[src/rtl/quad_rotary_emitter_if.sv]
// Command/status bundle for the quadrature emitter.
// The master side issues step commands and an abort request.
// The slave side (the emitter) returns the quadrature pair and status.
interface quad_rotary_emitter_if #(
  parameter int CNT_W = 8
);

  // Command side
  logic             req_valid;
  logic             req_right;
  logic [CNT_W-1:0] req_count;
  logic             abort;

  // Status and waveform side
  logic             req_ready;
  logic             rot_a;
  logic             rot_b;
  logic             busy;
  logic             done;
  logic [CNT_W-1:0] steps_left;

  modport master (
    output req_valid,
    output req_right,
    output req_count,
    output abort,
    input  req_ready,
    input  rot_a,
    input  rot_b,
    input  busy,
    input  done,
    input  steps_left
  );

  modport slave (
    input  req_valid,
    input  req_right,
    input  req_count,
    input  abort,
    output req_ready,
    output rot_a,
    output rot_b,
    output busy,
    output done,
    output steps_left
  );

endinterface

[src/rtl/quad_rotary_emitter.sv]
// Quadrature transmitter.
// Turns (direction, detent count) commands into a legal Gray-coded A/B
// waveform that rests at 00 between detents. Each quadrature phase is held
// for PHASE_CYCLES clocks. An abort lets the detent in progress finish, so
// the outputs always return to 00 through legal single-bit steps.
module quad_rotary_emitter #(
  parameter int PHASE_CYCLES = 5000,
  parameter int CNT_W        = 8
) (
  input  logic                    i_clock,
  input  logic                    i_reset,   // synchronous, active-low
  quad_rotary_emitter_if.slave    bus
);

  // Timer holds values up to PHASE_CYCLES-1; keep at least one bit.
  localparam int TMR_W = ($clog2(PHASE_CYCLES) < 1) ? 1 : $clog2(PHASE_CYCLES);
  localparam logic [TMR_W-1:0] TMR_RELOAD = TMR_W'(PHASE_CYCLES - 1);

  typedef enum logic [0:0] {
    S_IDLE = 1'b0,
    S_RUN  = 1'b1
  } state_t;

  // Registered state
  state_t           r_state;
  logic [TMR_W-1:0] r_timer;
  logic [1:0]       r_phase;
  logic             r_right;
  logic [CNT_W-1:0] r_steps;
  logic             r_abort;
  logic             r_rot_a;
  logic             r_rot_b;
  logic             r_done;

  // Next-state values
  state_t           w_state_next;
  logic [TMR_W-1:0] w_timer_next;
  logic [1:0]       w_phase_next;
  logic             w_right_next;
  logic [CNT_W-1:0] w_steps_next;
  logic             w_abort_next;
  logic             w_rot_a_next;
  logic             w_rot_b_next;
  logic             w_done_next;

  // Helpers for the transition about to happen
  logic [1:0]       w_phase_inc;
  logic             w_gray_a;
  logic             w_gray_b;
  logic             w_detent_end;
  logic             w_abort_seen;
  logic             w_last_detent;

  // Phase index after the next transition; wraps 3 -> 0 at the end of a detent.
  assign w_phase_inc  = r_phase + 2'd1;
  assign w_detent_end = (w_phase_inc == 2'd0);

  // Gray code for a given phase index. Right walks 00,10,11,01; left walks
  // the mirror sequence 00,01,11,10, so the roles of A and B simply swap.
  assign w_gray_a = r_right ? (w_phase_inc[1] ^ w_phase_inc[0]) : w_phase_inc[1];
  assign w_gray_b = r_right ? w_phase_inc[1] : (w_phase_inc[1] ^ w_phase_inc[0]);

  // An abort arriving on the very edge that closes a detent still belongs to
  // that detent, so the command ends there with a single done pulse.
  assign w_abort_seen  = r_abort | bus.abort;
  // steps_left of 1 (or 0 defensively) means this detent is the final one.
  assign w_last_detent = (r_steps <= CNT_W'(1));

  // State register: all emitter state with synchronous active-low reset.
  always_ff @(posedge i_clock) begin
    if (!i_reset) begin
      r_state <= S_IDLE;
      r_timer <= '0;
      r_phase <= 2'd0;
      r_right <= 1'b0;
      r_steps <= '0;
      r_abort <= 1'b0;
      r_rot_a <= 1'b0;
      r_rot_b <= 1'b0;
      r_done  <= 1'b0;
    end else begin
      r_state <= w_state_next;
      r_timer <= w_timer_next;
      r_phase <= w_phase_next;
      r_right <= w_right_next;
      r_steps <= w_steps_next;
      r_abort <= w_abort_next;
      r_rot_a <= w_rot_a_next;
      r_rot_b <= w_rot_b_next;
      r_done  <= w_done_next;
    end
  end

  // Next-state logic: command accept, phase timing, detent counting, abort.
  always_comb begin
    w_state_next = r_state;
    w_timer_next = r_timer;
    w_phase_next = r_phase;
    w_right_next = r_right;
    w_steps_next = r_steps;
    w_abort_next = r_abort;
    w_rot_a_next = r_rot_a;
    w_rot_b_next = r_rot_b;
    w_done_next  = 1'b0;

    case (r_state)
      S_IDLE: begin
        // abort has no meaning while idle, so the sticky flag stays clear.
        w_abort_next = 1'b0;
        if (bus.req_valid) begin
          w_right_next = bus.req_right;
          w_steps_next = bus.req_count;
          w_timer_next = TMR_RELOAD;
          w_phase_next = 2'd0;
          if (bus.req_count == '0) begin
            // Empty command: acknowledge immediately, waveform untouched.
            w_done_next = 1'b1;
          end else begin
            w_state_next = S_RUN;
          end
        end
      end

      S_RUN: begin
        w_abort_next = w_abort_seen;
        if (r_timer == '0) begin
          w_timer_next = TMR_RELOAD;
          w_phase_next = w_phase_inc;
          w_rot_a_next = w_gray_a;
          w_rot_b_next = w_gray_b;
          if (w_detent_end) begin
            if (r_steps != '0) begin
              w_steps_next = r_steps - CNT_W'(1);
            end
            if (w_last_detent || w_abort_seen) begin
              w_state_next = S_IDLE;
              w_steps_next = '0;
              w_abort_next = 1'b0;
              w_done_next  = 1'b1;
            end
          end
        end else begin
          w_timer_next = r_timer - TMR_W'(1);
        end
      end

      default: begin
        w_state_next = S_IDLE;
      end
    endcase
  end

  // Status outputs come straight from registers; rot_a/rot_b are glitch-free.
  assign bus.req_ready  = (r_state == S_IDLE);
  assign bus.busy       = (r_state == S_RUN);
  assign bus.done       = r_done;
  assign bus.rot_a      = r_rot_a;
  assign bus.rot_b      = r_rot_b;
  assign bus.steps_left = r_steps;

endmodule

[src/flat_wrapper.sv]
// flat-port wrapper written by rule: the top's interface ports become plain ports
module quad_rotary_emitter_flat 
#(
  parameter int PHASE_CYCLES = 5000,
  parameter int CNT_W        = 8
)
  (i_clock, i_reset, bus_req_valid, bus_req_right, bus_req_count, bus_abort, bus_req_ready, bus_rot_a, bus_rot_b, bus_busy, bus_done, bus_steps_left);
  quad_rotary_emitter_if #(.CNT_W(CNT_W)) bus_i ();
  input  logic i_clock;
  input  logic i_reset;
  input wire logic [$bits(bus_i.req_valid)-1:0] bus_req_valid;
  input wire logic [$bits(bus_i.req_right)-1:0] bus_req_right;
  input wire logic [$bits(bus_i.req_count)-1:0] bus_req_count;
  input wire logic [$bits(bus_i.abort)-1:0] bus_abort;
  output wire logic [$bits(bus_i.req_ready)-1:0] bus_req_ready;
  output wire logic [$bits(bus_i.rot_a)-1:0] bus_rot_a;
  output wire logic [$bits(bus_i.rot_b)-1:0] bus_rot_b;
  output wire logic [$bits(bus_i.busy)-1:0] bus_busy;
  output wire logic [$bits(bus_i.done)-1:0] bus_done;
  output wire logic [$bits(bus_i.steps_left)-1:0] bus_steps_left;
  assign bus_i.req_valid = bus_req_valid;
  assign bus_i.req_right = bus_req_right;
  assign bus_i.req_count = bus_req_count;
  assign bus_i.abort = bus_abort;
  assign bus_req_ready = bus_i.req_ready;
  assign bus_rot_a = bus_i.rot_a;
  assign bus_rot_b = bus_i.rot_b;
  assign bus_busy = bus_i.busy;
  assign bus_done = bus_i.done;
  assign bus_steps_left = bus_i.steps_left;
  quad_rotary_emitter #(.PHASE_CYCLES(PHASE_CYCLES), .CNT_W(CNT_W)) u_core (.i_clock(i_clock), .i_reset(i_reset), .bus(bus_i));
endmodule
[config.mk]
export PLATFORM = asap7
export DESIGN_NAME = quad_rotary_emitter_flat
export DESIGN_NICKNAME = d
export VERILOG_FILES = /design/src/rtl/quad_rotary_emitter_if.sv /design/src/rtl/quad_rotary_emitter.sv /design/src/flat_wrapper.sv
export SDC_FILE = /design/constraint.sdc
export NUM_CORES = 1
export LEC_CHECK = 0
export BUFFER_PORTS_ARGS = -buffer_cell BUFx4_ASAP7_75t_R
export CAP_MARGIN = 20
export CORE_MARGIN = 2
export CORE_UTILIZATION = 40
export CORNER = BC
export DETAILED_ROUTE_END_ITERATION = 7
export HOLD_SLACK_MARGIN = 3.0
export SKIP_LAST_GASP = 1
export SYNTH_ARGS = -nofsm -noshare
export SYNTH_HDL_FRONTEND = slang
export SYNTH_SLANG_ARGS = --single-unit
[constraint.sdc]
# times in ps, capacitances in fF
create_clock -name i_clock -period 290 [get_ports i_clock]
set_clock_uncertainty 10 [all_clocks]
set_input_delay 87 -clock i_clock [delete_from_list [all_inputs] [get_ports i_clock]]
set_output_delay 87 -clock i_clock [all_outputs]
set_load 10 [all_outputs]
After elaboration in Yosys (flattened, before gate mapping)
Cells that the tools add are included.
Widths: inputs -> output; s select.
{ "op_classes": {"add_sub_neg": 3, "n_lt_le_gt_ge": 1, "eq_ne": 4, "n_mux": 30, "bitwise_logic": 3, "n_reduce_logical": 9} }
{ "op_table": {"columns": ["operator", "count"], "rows": [
  ["$mux 8", 5],
  ["$mux 13", 2],
  ["$pmux 13 s2", 1],
  ["$pmux 8 s2", 1],
  ["$mux 1", 15],
  ["$logic_not 13->1", 1],
  ["$sub 13x1->13 const B", 1],
  ["$le 8x1->1 const B", 1],
  ["$logic_not 8->1", 1],
  ["$reduce_bool 8->1", 1],
  ["$sub 8x1->8 const B", 1],
  ["$ne 2x2->1 const B", 3],
  ["$pmux 1 s2", 3],
  ["$reduce_and 2->1", 3],
  ["$mux 2", 2],
  ["$pmux 2 s2", 1],
  ["$reduce_and 4->1", 1],
  ["$ne 3x3->1 const B", 1],
  ["$add 2x1->2 const B", 1],
  ["$logic_not 2->1", 1],
  ["$logic_or 1x1->1", 1],
  ["$not 1->1", 1],
  ["$or 1x1->1", 1],
  ["$xor 1x1->1", 1]
]} }
{ "totals": {"reg_bits": 29, "out_inout_bits": 13} }

Longest topological paths before layout
Gate-level depths: netlist (run 1).
{ "depth": {"depth_word": 6, "mapped_depth": 7, "ltp_nobuf": 5} }

Worst setup path after synthesis (run 1)
Ideal clock, no wire load.
{ "synth_path": {"path_type": "register to output", "from": "reg u_core.r_state, in the netlist u_core.bus.busy", "to": "out bus_busy", "t_arrival_ps": 141.0, "t_required_ps": 193.0, "slack_ps": 52.0, "path_stages_with_launch": 4, "n_path_buf": 2, "path_cell_list": "DFFHQNx1 BUFx4f INVx1 BUFx2"} }
{ "synth_lines": {"columns": ["item", "line_no", "text"], "rows": [
  ["start: declaration", "quad_rotary_emitter.sv:25", "state_t r_state;"],
  ["start signal: assignment", "quad_rotary_emitter.sv:82", "r_state <= w_state_next;"],
  ["end: declaration", "flat_wrapper.sv:18", "output wire logic [$bits(bus_i.busy)-1:0] bus_busy;"]
]} }
No word-level cell between the ends.

Worst setup path in the final report (run 1)
{ "layout_path": {"from": "reg u_core.r_state, in the netlist u_core.bus.busy", "to": "out bus_busy"} }
No word-level cell between the ends.

==> results.cfg, run 1 <==
[clock_network]
clock-root-buffer = BUFx2
worst_skew_pair.late_latency_ps = 37
ctsLongestPathBuffers = 2
tritoncts.num_buffers = 5
cts.repair_timing.setup_buffer_count = 0
holdBufCountCts = 0
cts_htree_levels = 2
number_of_resized_instances_in_the_post_cts_repair_step = 0
clock_tree_from_tritoncts = built
clock_sinks = 29
clkSlewWorstSetupHoldPaths_ps = 23

[detailed_routing]
dr_wl_m4_um = 41
wl_m2_um = 195
finalWirelength_um = 492
m3_wirelength_um = 225
num_vias = 1802
firstDrtPassIters = 3
wire_per_inst_um = 1.85
drcViolationCount = 0
route.antenna.remaining_nets = 0
initialDrtViolationCount = 96
route.detailed.vias_per_inst = 6.77

[floorplan]
cell_row_count = 28
initial_core_utilization_pct = 41.4
fp.coreArea_um2 = 58.0
die_width_um = 11.7
height_of_the_chip_um = 11.7
full_die_area_um2 = 138
pin_count = 26

[sta]
grt_setup_unrepaired = no
timing.final.crit_share_pct = 88.0
max-slew-margin-rel_pct = 76.7
setup_tns_ps = 0
final_period_minus_worst_setup_slack_ps = 255
final-setup-viol-count = 0
maxSlewViolCount = 0
finalHoldViolations = 0
max_slew.worst_pin.slew_ps = 74.5
max_freq_mhz = 3920

[global_routing]
busiest_layer = M2
total_routing_resource_utilization_after_global_routing_pct = 4.43
grt.m3_usage_pct = 8.22
grt_pass1_vias = 1698
use_m4_pct = 1.66
grt_first_pass_wirelength_um = 807
largest_net_degree_at_the_start_of_global_routing = 33
groute.layer.m2.usage_pct = 10.0
overflow = 0

[synth]
syn-num-nets = 199
yosysSeqAreaShare_pct = 35.2
synth_largest_type_area_fraction_pct = 35.2
ys_top_cells_by_area = DFFHQNx1 35%, OA211x2 7.3%, AND3x1 5.5%, XNOR2x2 5.3%, AND2x2 5.1%
warnings_synthesis = 1
syn-instance-count = 186
syn_area_per_cell_um2 = 0.129
post_synth_num_cell_types = 27
postSynth.asyncResetShare_pct = 0
synthesis.area_um2 = 24.0
synth_top_cell_by_area = DFFHQNx1
main_flop_type_after_synthesis = DFFHQNx1
synth_seq_cells = 29

[pwr]
total_power_uw = 467
worst_ir_drop_vdd_mv = 3.76
power_per_cell_area_nw_per_um2 = 16600
total_leakage_power_nw = 17.7

[layout]
fillCellCount = 305
final-seq-area_um2 = 8.46
insertedDiodeCount = 0
nets = 222
area_growth_syn_to_layout_pct = 17.4
post_route_cells_drive_above_1_share_pct = 42.4
multi_input_area_um2 = 13.6
post_layout_nonfiller_instances = 266

[worst_setup_path]
critical_path.max_fanout = 13
worst-endpoint-required_ps = 193
arrival_ps = 158
critical_path_class = register to output pin
crit_path_start_kind = register
cp-end-kind = output pin
worst_r2r_setup_slack_ps = 63

[hold_path]
min_path_type = register to register

[placed_design]
portBuffers = 25
numPlacedInstances = 258
replace_congestion = 0.537
hpwlAfterDp_um = 356

[job]
maxCapViolations = 0

[run_status]
status = finished clean
[Yosys cell counts (4+ instances only)]
cell	n
INVx1	22
AND4x1	5
AO21x1	10
AND3x1	15
NAND2x1	8
BUFx2	6
OR3x1	4
OA211x2	15
OA21x2	12
DFFHQNx1	29
NOR2x1	9
AO221x1	6
XNOR2x2	8
AOI21x1	6
AND2x2	14
[report_power, final]
part | switching, mW | leakage (nW) | internal, mW
Sequential | 0.0170 | 4.70 | 0.169
Combinational | 0.0755 | 12.3 | 0.0765
Clock | 0.0555 | 0.718 | 0.0738
[logic make-up (layout without fill, tap and decap cells)]
group	count (synthesis)	in the layout	synth area share, %
xor+xnor	8	8	5.34
compound gates	55	55	26.2
buf+inv	32	56	8.14
simple gates	62	62	25.1
flops	29	29	35.2
[final timing paths]
kind                                                      from                                     to  cells after the start
worst max register to register  u_core.r_timer[0]$_SDFFE_PN0P_  u_core.bus.steps_left[1]$_SDFFE_PN0P_                      5
worst min register to register  u_core.r_timer[9]$_SDFFE_PN0P_         u_core.r_timer[9]$_SDFFE_PN0P_                      2
worst max-delay path                u_core.bus.busy$_SDFF_PN0_                               bus_busy                      2
worst min-delay path            u_core.r_timer[9]$_SDFFE_PN0P_         u_core.r_timer[9]$_SDFFE_PN0P_                      2
[final cells by class]
cell class                      instances  share of cell area (%)
Timing Repair Buffer                   26                    9.36
Clock buffer                            8                    3.21
Multi-Input combinational cell        125                    48.2
Sequential cell                        29                    30.0
Inverter                               22                    3.41
Tap cell                               56                    5.79
[registers in the layout, indices dropped and copies added, names as in the netlist]
signal and cells:
u_core.r_phase 2, u_core.r_abort 1, u_core.bus.busy 1, u_core.bus.steps_left 8
u_core.bus.rot_a 1, u_core.bus.done 1, u_core.bus.rot_b 1, u_core.r_right 1
u_core.r_timer 13
[critical path: stages (launching register included)]
cell      delay, ps
DFFHQNx1         41
INVx1            37
BUFx4            40
[cells in the final DEF, fill, tap and decap left out]
cell type,synthesis,layout
DFFHQNx1,29,29
BUFx4,0,25
INVx1,22,22
AND3x1,15,15
OA211x2,15,15
AND2x2,14,14
OA21x2,12,12
AO21x1,10,10
NOR2x1,9,9
XNOR2x2,8,8
NAND2x1,8,8
AOI21x1,6,6
AO221x1,6,6
BUFx2,6,6
AND4x1,5,5
OR3x1,4,4
AO32x1,3,3
AND5x2,2,2
BUFx12,0,2
AO211x2,1,1
AND4x2,1,1
OR4x1,1,1
OR5x1,1,1
AO22x1,1,1
AOI22x1,1,1
OR3x4,1,1
OR3x2,1,1
BUFx3,0,1
[through the flow]
step	utilization, %	instance area (um2)	hold slack [ps]	worst slack [ps]
finish	48.6	28.2	41.8	34.9
global route	48.6	28.2	43.8	28.5
CTS	48.6	28.2	42.1	33.9
detailed placement	47.1	27.3	42.1	57.0
global placement	47.1	27.3	41.0	58.2
floorplan	-	24.0	39.9	52.0
[routing by layer]
layer | vias up | part of all wire [%]
M3 | 95 | 46
M2 | 976 | 40
M1 | 706 | -
M4 | 25 | 8.3
M6 | 0 | 0
M7 | - | 0
M5 | 0 | 5.9
(Power assumes the default switching activity.)
==> run 2, diff against run 1 <==
CELL_PAD_IN_SITES_DETAIL_PLACEMENT = 2   (was default)
CELL_PAD_IN_SITES_GLOBAL_PLACEMENT = 2   (was default)
CORE_MARGIN = default   (was 2)
CORE_UTILIZATION = 37   (was 40)
PLACE_DENSITY_LB_ADDON = 0.1   (was default)
==> run 2 against run 1 <==
Core utilization is 3.3 points lower. Sequential share of layout area decreased by 0.22 points. Count of clock-buffer cells in the layout stayed put. Non-clock buffer count increased by 1. Power increased by 0.90%. Critical path type unchanged. Largest cell class unchanged. Largest power group unchanged.
==> results.cfg, run 2 (synthesis results as in run 1) <==
[run_status]
status = finished clean

[clock_network]
cts_htree_levels = 2
ctsLongestPathBuffers = 2
number_of_resized_instances_in_the_post_cts_repair_step = 0
holdBufCountCts = 0
tritoncts.num_buffers = 5
worst_skew_pair.late_latency_ps = 37
clock-root-buffer = BUFx2
clock_tree_from_tritoncts = built
cts.repair_timing.setup_buffer_count = 0
clock_sinks = 29
clkSlewWorstSetupHoldPaths_ps = 23

[placed_design]
portBuffers = 25
replace_congestion = 0.515
hpwlAfterDp_um = 410

[detailed_routing]
route.antenna.remaining_nets = 0
route.detailed.vias_per_inst = 6.82
wl_m2_um = 243
initialDrtViolationCount = 69
drcViolationCount = 0
m3_wirelength_um = 267
dr_wl_m4_um = 29
finalWirelength_um = 558
firstDrtPassIters = 2
num_vias = 1835
wire_per_inst_um = 2.07

[layout]
insertedDiodeCount = 0
finish.utilization_pct = 45.4
nets = 223
post_route_cells_drive_above_1_share_pct = 42.7
most_used_cells_in_the_layout_excluding_fill_and_tap_cells = 29 x DFFHQNx1, 25 x BUFx4, 22 x INVx1
largest_register_ff_count = 13
layout_commonest_cell = DFFHQNx1
area_growth_syn_to_layout_pct = 18.3
largest-register = u_core.r_timer

[worst_setup_path]
cp_num_cells = 2
worst-endpoint-required_ps = 193
crit_path_start_kind = register
critical_path.max_fanout = 13
critical_path.max_stage_delay_ps = 70
crit_buf_inv = 2
critPathSlowestCell = DFFHQNx1
cp-end-kind = output pin
path_cells = INVx1 > BUFx4
r2r_cells = 5
arrival_ps = 162
cp_top_family = flip-flops
critical_path_class = register to output pin

[sta]
max-slew-margin-rel_pct = 73.0
setup_tns_ps = 0
timing.final.crit_share_pct = 89.3
final-setup-viol-count = 0
max_freq_mhz = 3860
max_slew.worst_pin.slew_ps = 86.3
final_period_minus_worst_setup_slack_ps = 259
finalHoldViolations = 0
grt_setup_unrepaired = no
maxSlewViolCount = 0

[global_routing]
grt.m3_usage_pct = 14.0
use_m4_pct = 2.19
grt_first_pass_wirelength_um = 921
grt_pass1_vias = 1873
total_routing_resource_utilization_after_global_routing_pct = 7.25
busiest_layer = M2
largest_net_degree_at_the_start_of_global_routing = 33
groute.layer.m2.usage_pct = 17.1
overflow = 0

[pwr]
total_leakage_power_nw = 17.8
power_per_cell_area_nw_per_um2 = 16600
worst_ir_drop_vdd_mv = 2.62

[hold_path]
hold-path-cell-count = 2
min_path_type = register to register

[floorplan]
initial_core_utilization_pct = 38.4
fp.coreArea_um2 = 62.6
full_die_area_um2 = 101
die_width_um = 10.1
height_of_the_chip_um = 10.1
pin_count = 26
cell_row_count = 29

[job]
maxCapViolations = 0
==> run 2: cell count changes in the layout (fill, tap and decap cells not counted), sizes merged <==
cell,change
BUF,+1
==> run 2: worst reg2reg max path, stage by stage (launching register included) <==
cell,delay [ps]
DFFHQNx1,60
AND5x2,35
AND5x2,44
AOI21x1,28
AO221x1,29
OA211x2,26
==> run 2: layout make-up <==
cell class / instances / area (um2)
multi-input combinational: 125 / 13.6
timing repair buffer: 27 / 2.78
fill: 407 / 34.2
inverter: 22 / 0.962
clock buffer: 8 / 0.904
tap: 58 / 1.69
sequential: 29 / 8.46
==> run 2: final timing paths <==
kind                                                         endpoint  slack, ps                            from
worst min register to register         u_core.r_timer[9]$_SDFFE_PN0P_         42  u_core.r_timer[9]$_SDFFE_PN0P_
worst max-delay path                                         bus_busy         31      u_core.bus.busy$_SDFF_PN0_
worst min-delay path                   u_core.r_timer[9]$_SDFFE_PN0P_         42  u_core.r_timer[9]$_SDFFE_PN0P_
worst max register to register  u_core.bus.steps_left[0]$_SDFFE_PN0P_         59  u_core.r_timer[0]$_SDFFE_PN0P_
==> run 2: through the flow <==
| stage | total power, mW | hold WS, ps | setup WS [ps] | cell area [um2] | instances |
|---|---|---|---|---|---|
| after floorplan | 0.323 | 39.9 | 52.0 | 24.0 | 186 |
| after global placement | 0.345 | 41.2 | 55.7 | 27.5 | 261 |
| after detailed placement | 0.347 | 41.4 | 54.4 | 27.5 | 261 |
| after CTS | 0.473 | 41.7 | 32.5 | 28.4 | 269 |
| after global routing | 0.485 | 43.5 | 25.8 | 28.4 | 269 |
| final | 0.472 | 42.1 | 31.0 | 28.4 | 269 |
==> run 2: power by group <==
part | internal (mW) | total (mW) | switching, mW
Combinational | 0.0779 | 0.154 | 0.0758
Clock | 0.0739 | 0.129 | 0.0555
Sequential | 0.169 | 0.189 | 0.0194
==> run 2: per-layer routing <==
layer | up-vias | part of all wire, %
M1 | 708 | -
M3 | 72 | 48
M7 | - | 0
M5 | 0 | 3.2
M6 | 0 | 0
M4 | 24 | 5.2
M2 | 1031 | 44
